--- config.mk ---
export PLATFORM = ihp-sg13g2
export DESIGN_NAME = scie_fir_sequencer
export DESIGN_NICKNAME = d
export VERILOG_FILES = /design/src/rtl/scie_fir_sequencer.sv
export SDC_FILE = /design/constraint.sdc
export NUM_CORES = 1
export LEC_CHECK = 0
export BUFFER_PORTS_ARGS = -buffer_cell sg13g2_buf_4
export CORE_UTILIZATION = 51
export CTS_BUF_LIST = sg13g2_buf_4 sg13g2_buf_8
export DETAILED_ROUTE_END_ITERATION = 10
export PLACE_DENSITY = 0.86
export RECOVER_POWER = 100
export SYNTH_ARGS = -nofsm -noshare
export SYNTH_HDL_FRONTEND = slang
export SYNTH_SLANG_ARGS = --single-unit
--- constraint.sdc ---
create_clock -name clock -period 2.3 [get_ports clock]
set_input_delay 0.23 -clock clock [delete_from_list [all_inputs] [get_ports clock]]
set_output_delay 0.23 -clock clock [all_outputs]
set_load 0.02 [all_outputs]
--- src/rtl/scie_fir_sequencer.sv ---
// Issue stage for the SCIE pipelined FIR accelerator: loads TAPS coefficients, then turns
// each sample into a push/read instruction pair and returns the accelerator's rd result.
module scie_fir_sequencer #(
  parameter int          TAPS    = 5,
  parameter int          XLEN    = 32,
  parameter logic [31:0] OP_COEF = 32'd11,
  parameter logic [31:0] OP_PUSH = 32'd43,
  parameter logic [31:0] OP_READ = 32'd91,
  parameter int          GAP     = 2,
  parameter int          RD_LAT  = 1
) (
  input  logic            clock,
  input  logic            reset,
  input  logic            clear,
  input  logic            cfg_valid,
  output logic            cfg_ready,
  input  logic [XLEN-1:0] cfg_coef,
  input  logic            in_valid,
  output logic            in_ready,
  input  logic [XLEN-1:0] in_data,
  output logic            out_valid,
  input  logic            out_ready,
  output logic [XLEN-1:0] out_data,
  output logic            coef_loaded,
  output logic            scie_valid,
  output logic [31:0]     scie_insn,
  output logic [XLEN-1:0] scie_rs1,
  output logic [XLEN-1:0] scie_rs2,
  input  logic [XLEN-1:0] scie_rd
);

  typedef enum logic [2:0] {
    S_LOAD, S_IDLE, S_PUSH, S_WAIT, S_READ, S_CAPT, S_HOLD
  } state_e;

  localparam int                IDX_W     = (TAPS > 1) ? $clog2(TAPS) : 1;
  localparam int                CNT_W     = 8;
  localparam logic [IDX_W-1:0]  IDX_LAST  = IDX_W'(TAPS - 1);
  localparam logic [CNT_W-1:0]  WAIT_INIT = (GAP > 1) ? CNT_W'(GAP - 2) : '0;
  localparam logic [CNT_W-1:0]  CAPT_INIT = (RD_LAT > 1) ? CNT_W'(RD_LAT - 2) : '0;

  state_e            state_q, state_d;
  logic [IDX_W-1:0]  idx_q, idx_d;
  logic [CNT_W-1:0]  cnt_q, cnt_d;
  logic              pend_q, pend_d;
  logic              loaded_q, loaded_d;
  logic              cfg_ready_q, cfg_ready_d;
  logic              in_ready_q, in_ready_d;
  logic              out_valid_q, out_valid_d;
  logic [XLEN-1:0]   out_data_q, out_data_d;
  logic              sv_q, sv_d;
  logic [31:0]       insn_q, insn_d;
  logic [XLEN-1:0]   rs1_q, rs1_d, rs2_q, rs2_d;

  logic cfg_fire, in_fire, out_fire;
  assign cfg_fire = cfg_valid & cfg_ready_q;
  assign in_fire  = in_valid & in_ready_q;
  assign out_fire = out_valid_q & out_ready;

  // scie_rd is sampled at the end of the RD_LAT-th cycle counting the read-issue cycle,
  // so accept edge -> out_valid is 1 + GAP + RD_LAT cycles.
  always_comb begin
    // NOTE: every next-state value gets a default first so no path can infer a latch.
    state_d     = state_q;
    idx_d       = idx_q;
    cnt_d       = cnt_q;
    pend_d      = pend_q;
    loaded_d    = loaded_q;
    out_valid_d = out_valid_q;
    out_data_d  = out_data_q;
    sv_d        = 1'b0;
    insn_d      = '0;
    rs1_d       = '0;
    rs2_d       = '0;

    if (clear && state_q != S_LOAD && state_q != S_IDLE) pend_d = 1'b1;

    unique case (state_q)
      S_LOAD: begin
        if (clear) begin
          idx_d    = '0;
          loaded_d = 1'b0;
        end else if (cfg_fire) begin
          sv_d   = 1'b1;
          insn_d = OP_COEF;
          rs1_d  = cfg_coef;
          rs2_d  = XLEN'(idx_q);
          if (idx_q == IDX_LAST) begin
            idx_d    = '0;
            loaded_d = 1'b1;
            state_d  = S_IDLE;
          end else begin
            idx_d = idx_q + IDX_W'(1);
          end
        end
      end
      S_IDLE: begin
        // An accepted sample is never dropped: a coincident clear is deferred until it completes.
        if (in_fire) begin
          sv_d    = 1'b1;
          insn_d  = OP_PUSH;
          rs1_d   = in_data;
          pend_d  = clear;
          state_d = S_PUSH;
        end else if (clear) begin
          idx_d    = '0;
          loaded_d = 1'b0;
          state_d  = S_LOAD;
        end
      end
      S_PUSH: begin
        if (GAP > 1) begin
          cnt_d   = WAIT_INIT;
          state_d = S_WAIT;
        end else begin
          sv_d    = 1'b1;
          insn_d  = OP_READ;
          state_d = S_READ;
        end
      end
      S_WAIT: begin
        if (cnt_q == '0) begin
          sv_d    = 1'b1;
          insn_d  = OP_READ;
          state_d = S_READ;
        end else begin
          cnt_d = cnt_q - CNT_W'(1);
        end
      end
      S_READ: begin
        if (RD_LAT > 1) begin
          cnt_d   = CAPT_INIT;
          state_d = S_CAPT;
        end else begin
          out_data_d  = scie_rd;
          out_valid_d = 1'b1;
          state_d     = S_HOLD;
        end
      end
      S_CAPT: begin
        if (cnt_q == '0) begin
          out_data_d  = scie_rd;
          out_valid_d = 1'b1;
          state_d     = S_HOLD;
        end else begin
          cnt_d = cnt_q - CNT_W'(1);
        end
      end
      S_HOLD: begin
        if (out_fire) begin
          out_valid_d = 1'b0;
          if (pend_q || clear) begin
            pend_d   = 1'b0;
            idx_d    = '0;
            loaded_d = 1'b0;
            state_d  = S_LOAD;
          end else begin
            state_d = S_IDLE;
          end
        end
      end
      default: state_d = S_LOAD;
    endcase

    cfg_ready_d = (state_d == S_LOAD);
    in_ready_d  = (state_d == S_IDLE);
  end

  // NOTE: sequential state uses non-blocking assignments only, so every register sees pre-edge values.
  always_ff @(posedge clock or negedge reset) begin
    if (!reset) begin
      state_q     <= S_LOAD;
      idx_q       <= '0;
      cnt_q       <= '0;
      pend_q      <= 1'b0;
      loaded_q    <= 1'b0;
      cfg_ready_q <= 1'b0;
      in_ready_q  <= 1'b0;
      out_valid_q <= 1'b0;
      out_data_q  <= '0;
      sv_q        <= 1'b0;
      insn_q      <= '0;
      rs1_q       <= '0;
      rs2_q       <= '0;
    end else begin
      state_q     <= state_d;
      idx_q       <= idx_d;
      cnt_q       <= cnt_d;
      pend_q      <= pend_d;
      loaded_q    <= loaded_d;
      cfg_ready_q <= cfg_ready_d;
      in_ready_q  <= in_ready_d;
      out_valid_q <= out_valid_d;
      out_data_q  <= out_data_d;
      sv_q        <= sv_d;
      insn_q      <= insn_d;
      rs1_q       <= rs1_d;
      rs2_q       <= rs2_d;
    end
  end

  assign cfg_ready   = cfg_ready_q;
  assign in_ready    = in_ready_q;
  assign out_valid   = out_valid_q;
  assign out_data    = out_data_q;
  assign coef_loaded = loaded_q;
  assign scie_valid  = sv_q;
  assign scie_insn   = insn_q;
  assign scie_rs1    = rs1_q;
  assign scie_rs2    = rs2_q;

endmodule

==> impl_metrics.toml, run 1 <==
[die]
io_pins = 235
tapCellCount = 0
fp.dieH_um = 155
start_util_pct = 52.4
core_area_um2 = 13900
rows = 31
die-width_um = 155
die_area_um2 = 23900

[routing]
wl_um = 17500
top_layer = "Metal5"
vias = 3225
dr_wl_metal3_um = 8280
wl_metal4_um = 450
drtIter0Drc = 191
via_per_inst = 5.40
ant_nets = 0
wl_per_cell_um = 29.4
wl_metal2_um = 8800
first_pass_iters = 6
drc = 0

[worst_setup_path]
crit_fanout = 8
cp-end-kind = "flop"
crit_required_ps = 2510
reg2reg_depth = 7
max_stage_delay_ps = 410
cp.arrival_ps = 2020
crit_slowest_cell = "nor4_1"
critPathKind = "reg -> reg"
crit_chain = "nor4_1 -> and2_1 -> o21ai_1 -> or2_1 -> buf_1 -> buf_1 -> mux2_1"
reg2reg_to = "out_data[25]"
rrSetupSlack_ps = 490
r2r-start = "cnt_q[2]"
crit_top_cell = "buf_1"
critPathLaunchType = "flop"
crit_family = "simple AND/OR/NAND/NOR gates"
crit_buf_inv = 2

[sta]
rsz0062_at_grt = "no"
slew_headroom_pct = 82.2
finalSetupViolCount = 0
skew_ps = 5.23
setup_tns_ps = 0
finalCritPeriodShare_pct = 78.7
period_needed_ps = 1810
worstMarginPinSlew_ps = 447
drv_fanout = 1
final.setup.worst_slack_ps = 491
drv_slew = 0
clock.fmax_mhz = 553
hold_viol = 0

[clock_network]
clk_latency_ps = 330
clock-sinks = 89
clock-root-buffer = "buf_4"
cts_setup_buffers = 0
h-tree-depth = 4
cts_hold_buf = 0
cts_tree = "built"
cts_resized = 0
clkTransAtPathRegs_ps = 30
numCtsBuffers = 17
clk_path_buf_depth = 2

[grt]
grt_max_degree = 17
grt_pass1_wl_um = 25900
grt_pass1_vias = 3326
grt_overflow = 0
grt_usage_pct = 9.88
antenna_found_initial = 0

[placed_design]
place_hpwl_um = 14900
port_buffers = 179
place.gp.congestion = 0.595
pre_cts_ws_ps = 686

[yosys]
netlist_instances = 383
yosysSeqAreaShare_pct = 59.6
synthDistinctLibCells = 31
yosys_warnings = 1
synth-seq-cells = 89
synth.avg_cell_area_um2 = 19.1
synth_area_um2 = 7310

[hold_path]
min-delay-start = "cfg_coef[20]"
hold_path_class = "in -> reg"
min_to = "scie_rs1[20]"
hold_depth = 3

[power_and_ir_drop]
vdd_ir_drop_max_uv = 12100
power_density_nw_per_um2 = 518
leakage_nw = 351

[job]
maxCapViolations = 0

[run_status]
violations = "fanout limit"
outcome = "finished, violations left"

[final_layout]
syn2layout_area_growth_pct = 32.0
finalNetCount = 694
n_antenna_cell = 0
final_layout_size_suffix_gt1_share_pct = 19.9
num-fill-cells = 594
==> per-stage QoR <==
stage | instances | hold slack [ps] | power [W] | util (%) | instance area [µm²]
floorplan | 437 | 267 | 0.00375 | - | 7710
global placement | 573 | 283 | 0.00430 | 70.3 | 9810
detailed placement | 573 | 311 | 0.00435 | 70.3 | 9810
CTS | 597 | 53.2 | 0.00528 | 73.4 | 10200
global route | 597 | 42.3 | 0.00521 | 69.2 | 9650
finish | 597 | 74.7 | 0.00500 | 69.2 | 9650
==> area by class of cell <==
| type | count | area (µm²) | area share [%] |
|---|---|---|---|
| Tie cell | 55 | 399 | 4.14 |
| Clock inverter | 7 | 38.1 | 0.395 |
| Sequential cell | 89 | 4360 | 45.2 |
| Clock buffer | 17 | 392 | 4.06 |
| Multi-Input combinational cell | 176 | 1980 | 20.5 |
| Inverter | 43 | 234 | 2.43 |
| Timing Repair Buffer | 210 | 2250 | 23.3 |
==> synthesized netlist by cell type (all sizes together) <==
cell type,n,share of area [%]
a21o,2,0.35
a22oi,34,5.0
o21ai,7,0.87
and3,1,0.17
tielo,1,0.099
dfrbpq,89,60
xnor2,1,0.20
nand2,15,1.5
nor2b,6,0.74
mux2,33,8.2
nand3b,2,0.35
a21oi,15,1.9
nor2,15,1.5
nand3,6,0.74
buf,74,9.9
nand2b,10,1.2
inv,43,3.2
and2,5,0.65
or2,4,0.50
a221oi,3,0.60
xor2,3,0.60
nor4,4,0.74
nand4,4,0.60
nor3,6,0.74
==> cells by family (layout without fill, tap and decap cells) <==
group	Yosys count	in the layout	synth area share, %
compound gates	61	61	8.72
buf+inv	117	277	13.1
mux	33	33	8.24
simple gates	78	78	9.45
other cells	1	55	0.0992
flops	89	89	59.6
xor+xnor	4	4	0.794
==> state kept, by name (all words and copies together) (netlist names) <==
| signal | cells |
|---|---|
| coef_loaded | 1 |
| out_data | 32 |
| pend_q | 1 |
| scie_rs1 | 32 |
| state_q | 3 |
| cfg_ready | 1 |
| idx_q | 3 |
| scie_rs2 | 3 |
| scie_insn | 3 |
| cnt_q | 8 |
| in_ready | 1 |
| out_valid | 1 |
==> how the worst max path moves through the flow <==
stage / from / end / slack, ps / depth (start not counted)
2_1_floorplan: cnt_q[2] / out_data[10] / 1120 / 7
3_3_place_gp: cnt_q[2] / out_data[22] / 780 / 7
3_5_place_dp: cnt_q[2] / out_data[25] / 690 / 7
4_1_cts: cnt_q[2] / out_data[25] / 670 / 7
5_1_grt: cnt_q[2] / out_data[25] / 270 / 7
6_report: cnt_q[2] / out_data[25] / 490 / 7
==> placed cells by master (no fill, tap or decap), types with 10 or more instances in the layout <==
master,synthesis,final
a21oi_1,15,15
a22oi_1,34,34
buf_1,62,110
buf_4,2,101
buf_8,3,16
dfrbpq_1,89,89
inv_1,43,50
mux2_1,31,31
nand2_1,15,15
nand2b_1,10,10
nor2_1,15,15
tielo,1,55
==> per-layer routing <==
metal / GRT usage (%) / vias up
Metal5: 0 / -
Metal3: 16.0 / 71
Metal2: 24.5 / 1488
Metal4: 0 / 2
Metal1: - / 1664
==> worst reg2reg max path, delay by kind of cell, from the launching register on <==
kind                   cells  stage delay [ps]
buffers and inverters      2              380
and+or+nand+nor            3              840
DFF                        1              200
AOI/OAI and AO/OA          1               90
muxes                      1              180
==> where the power goes <==
| group | internal, W | switching (W) | total [W] |
|---|---|---|---|
| Sequential | 0.00264 | 0.000153 | 0.00280 |
| Combinational | 0.000562 | 0.000729 | 0.00129 |
| Clock | 0.000533 | 0.000379 | 0.000912 |
| Total | 0.00374 | 0.00126 | 0.00500 |
Note: power is estimated with default switching activity, not from simulation.
==> run 2, diff against run 1 <==
ABC_AREA = 1   (was default)
CORE_UTILIZATION = 43   (was 51)
PLACE_DENSITY = 0.76   (was 0.86)
clock period = 1.6 ns   (was 2.3 ns; I/O delays follow)
==> run 2 against run 1 <==
  * The flow still finishes with violations (fanout limit)
  * Sequential share of layout area is 6.4 points lower
  * Global-route usage is 0.14 points lower
  * Synthesized area is 1.6% higher
  * Critical path depth is 3 higher
  * Clock skew is 1.3 ps lower
  * Core utilization is 2.4 points lower
  * Combinational power is 70% higher
  * Clock power is 46% higher
  * Largest cell class unchanged
  * Total power is 56% higher
  * Fmax is 18% higher
  * Die area is 16% higher
  * Routed wire length is 22% higher
==> impl_metrics.toml, run 2 <==
[sta]
skew_ps = 3.93
worstMarginPinSlew_ps = 326
finalCritPeriodShare_pct = 96.0
hold_viol = 0
finalSetupViolCount = 0
drv_slew = 0
slew_headroom_pct = 87.0
final.setup.worst_slack_ps = 63.6
drv_fanout = 1
setup_tns_ps = 0
period_needed_ps = 1540
clock.fmax_mhz = 651

[routing]
first_pass_iters = 4
drc = 0
drtIter0Drc = 265
wl_um = 21400
vias = 4109
wl_per_cell_um = 27.1
via_per_inst = 5.20
ant_nets = 0

[run_status]
violations = "fanout limit"
outcome = "finished, violations left"

[yosys]
synth_top_area_share_pct = 58.7
synth-seq-cells = 89
synthDistinctLibCells = 23
netlist_instances = 486
synth_area_um2 = 7430
synth_top_area_cell = "dfrbpq_1"
synth_most_common_cell = "nand2_1"
yosys-top-cells-area = "dfrbpq_1, nand2_1, o21ai_1"
synth.avg_cell_area_um2 = 15.3
ys.flop_type = "dfrbpq_1"
synth_common_cells = "nand2_1, dfrbpq_1, inv_1, o21ai_1, buf_1"
yosysSeqAreaShare_pct = 58.7
yosys_warnings = 1

[clock_network]
clkTransAtPathRegs_ps = 40
clock-sinks = 89
h-tree-depth = 4
cts_tree = "built"
numCtsBuffers = 17
clock-root-buffer = "buf_4"
clk_latency_ps = 330
clk_path_buf_depth = 2

[die]
io_pins = 235
die-width_um = 166
fp.dieH_um = 166
core_area_um2 = 16800
start_util_pct = 44.1
rows = 34
tapCellCount = 0
die_area_um2 = 27700

[hold_path]
hold_path_class = "in -> reg"

[grt]
antenna_found_initial = 0
grt_pass1_wl_um = 30000
grt_usage_pct = 9.74
grt_pass1_vias = 4042
grt_max_degree = 17
grt_overflow = 0

[final_layout]
final_layout_size_suffix_gt1_share_pct = 15.4
syn2layout_area_growth_pct = 51.4
num-fill-cells = 781
final_common_cell = "buf_1"
finalNetCount = 887
final_cell_mix = "buf_1, buf_4, nand2_1, inv_1, dfrbpq_1"
n_antenna_cell = 0
final_cells = 790

[placed_design]
place_hpwl_um = 15100
pre_cts_ws_ps = 204
place.gp.congestion = 0.583
dp_cells = 689
port_buffers = 179

[power_and_ir_drop]
pwr-share-clk_pct = 17.1
vdd_ir_drop_max_uv = 14200
switching_power_w = 0.00221
power_density_nw_per_um2 = 692
leakage_nw = 452
comb_power_share_pct = 28.2
swShare_pct = 28.4
internal_power_w = 0.00558
seq_power_share_pct = 54.7
p_total_w = 0.00779

[job]
maxCapViolations = 0

[worst_setup_path]
critPathLaunchType = "flop"
crit_slowest_cell = "dfrbpq_1"
crit_top_cell = "nand2_1"
cp-end-kind = "flop"
crit_required_ps = 1800
critPathKind = "reg -> reg"
cp.arrival_ps = 1730
crit_chain = "nor2_2 -> nand4_1 -> nor3_2 -> nand2_1 -> nand2_1 -> nand2_2 -> buf_4 -> buf_1 -> nand2_1 -> o21ai_1"
rrSetupSlack_ps = 60
max_stage_delay_ps = 200
crit_fanout = 8
run 2: cell count changes after synthesis, sizes merged, moves of 5 or more:
| cell | change |
|---|---|
| o21ai | +62 |
| nand2 | +84 |
| mux2 | -33 |
| nand3 | +7 |
| and2 | -5 |
| inv | +45 |
| a22oi | -34 |
| nor3 | +8 |
| nand2b | -5 |
run 2: what timing repair did:
| action | CTS | global route |
|---|---|---|
| resized for setup | 0 | 0 |
| hold endpoints to repair | 42 | 17 |
| setup buffers | 0 | 0 |
| hold buffers | 57 | 20 |
run 2: worst max-delay path: cells and delay by family (launching register included):
| family | cells | cell delay, ps |
|---|---|---|
| AND/OR/NAND/NOR | 7 | 840 |
| buffers and inverters | 2 | 260 |
| flip-flops | 1 | 200 |
| AO/OA/AOI/OAI | 1 | 100 |
run 2: cell families (layout without fill, tap and decap cells):
logic type,count (synthesis),in the layout,synth area share (%)
AO/OA/AOI/OAI,80,80,9.77
XOR/XNOR,3,3,0.586
buffers and inverters,161,411,14.6
flip-flops,89,89,58.7
other,1,55,0.0977
AND/OR/NAND/NOR,152,152,16.3
run 2: per-layer routing:
layer / up-vias / global-route usage [%] / wire length, µm
Metal3: 125 / 14.0 / 8560
Metal2: 1916 / 25.8 / 11900
Metal4: 2 / 0.720 / 895
Metal1: 2066 / - / -
Metal5: - / 0 / 41
run 2: worst paths after layout:
| check | start | endpoint | depth (start not counted) |
|---|---|---|---|
| min in group asynchronous | reset | scie_rs1[27] | 1 |
| max | cnt_q[1] | out_data[8] | 10 |
| max reg2reg | cnt_q[1] | out_data[8] | 10 |
| max in group asynchronous | reset | scie_rs1[13] | 3 |
| min reg2reg | cnt_q[7] | cnt_q[7] | 2 |
| min | in_data[3] | scie_rs1[3] | 3 |
run 2: final cells by class:
cell class / instances / area, µm² / share of cell area, %
sequential: 89 / 4360 / 38.8
timing repair buffer: 299 / 3610 / 32.1
multi-input combinational: 235 / 1970 / 17.5
inverter: 88 / 479 / 4.26
tie: 55 / 399 / 3.55
clock buffer: 17 / 392 / 3.48
clock inverter: 7 / 38.1 / 0.339
run 2: power by group through the flow:
stage / sequential [W] / combinational, W / clock (W)
detailed placement: 0.00431 / 0.00236 / 0
global placement: 0.00429 / 0.00232 / 0
floorplan: 0.00454 / 0.000995 / 0
CTS: 0.00428 / 0.00247 / 0.00134
finish: 0.00426 / 0.00219 / 0.00133
global route: 0.00431 / 0.00242 / 0.00144
run 2: metrics by stage:
step | hold WS [ps] | utilization, % | area (µm²)
after CTS | 0.0988 | 68.3 | 11500
after global routing | 0.443 | 66.8 | 11200
after global placement | 272 | 60.2 | 10100
after floorplan | 254 | - | 7820
after detailed placement | 277 | 60.2 | 10100
final | 11.8 | 66.8 | 11200
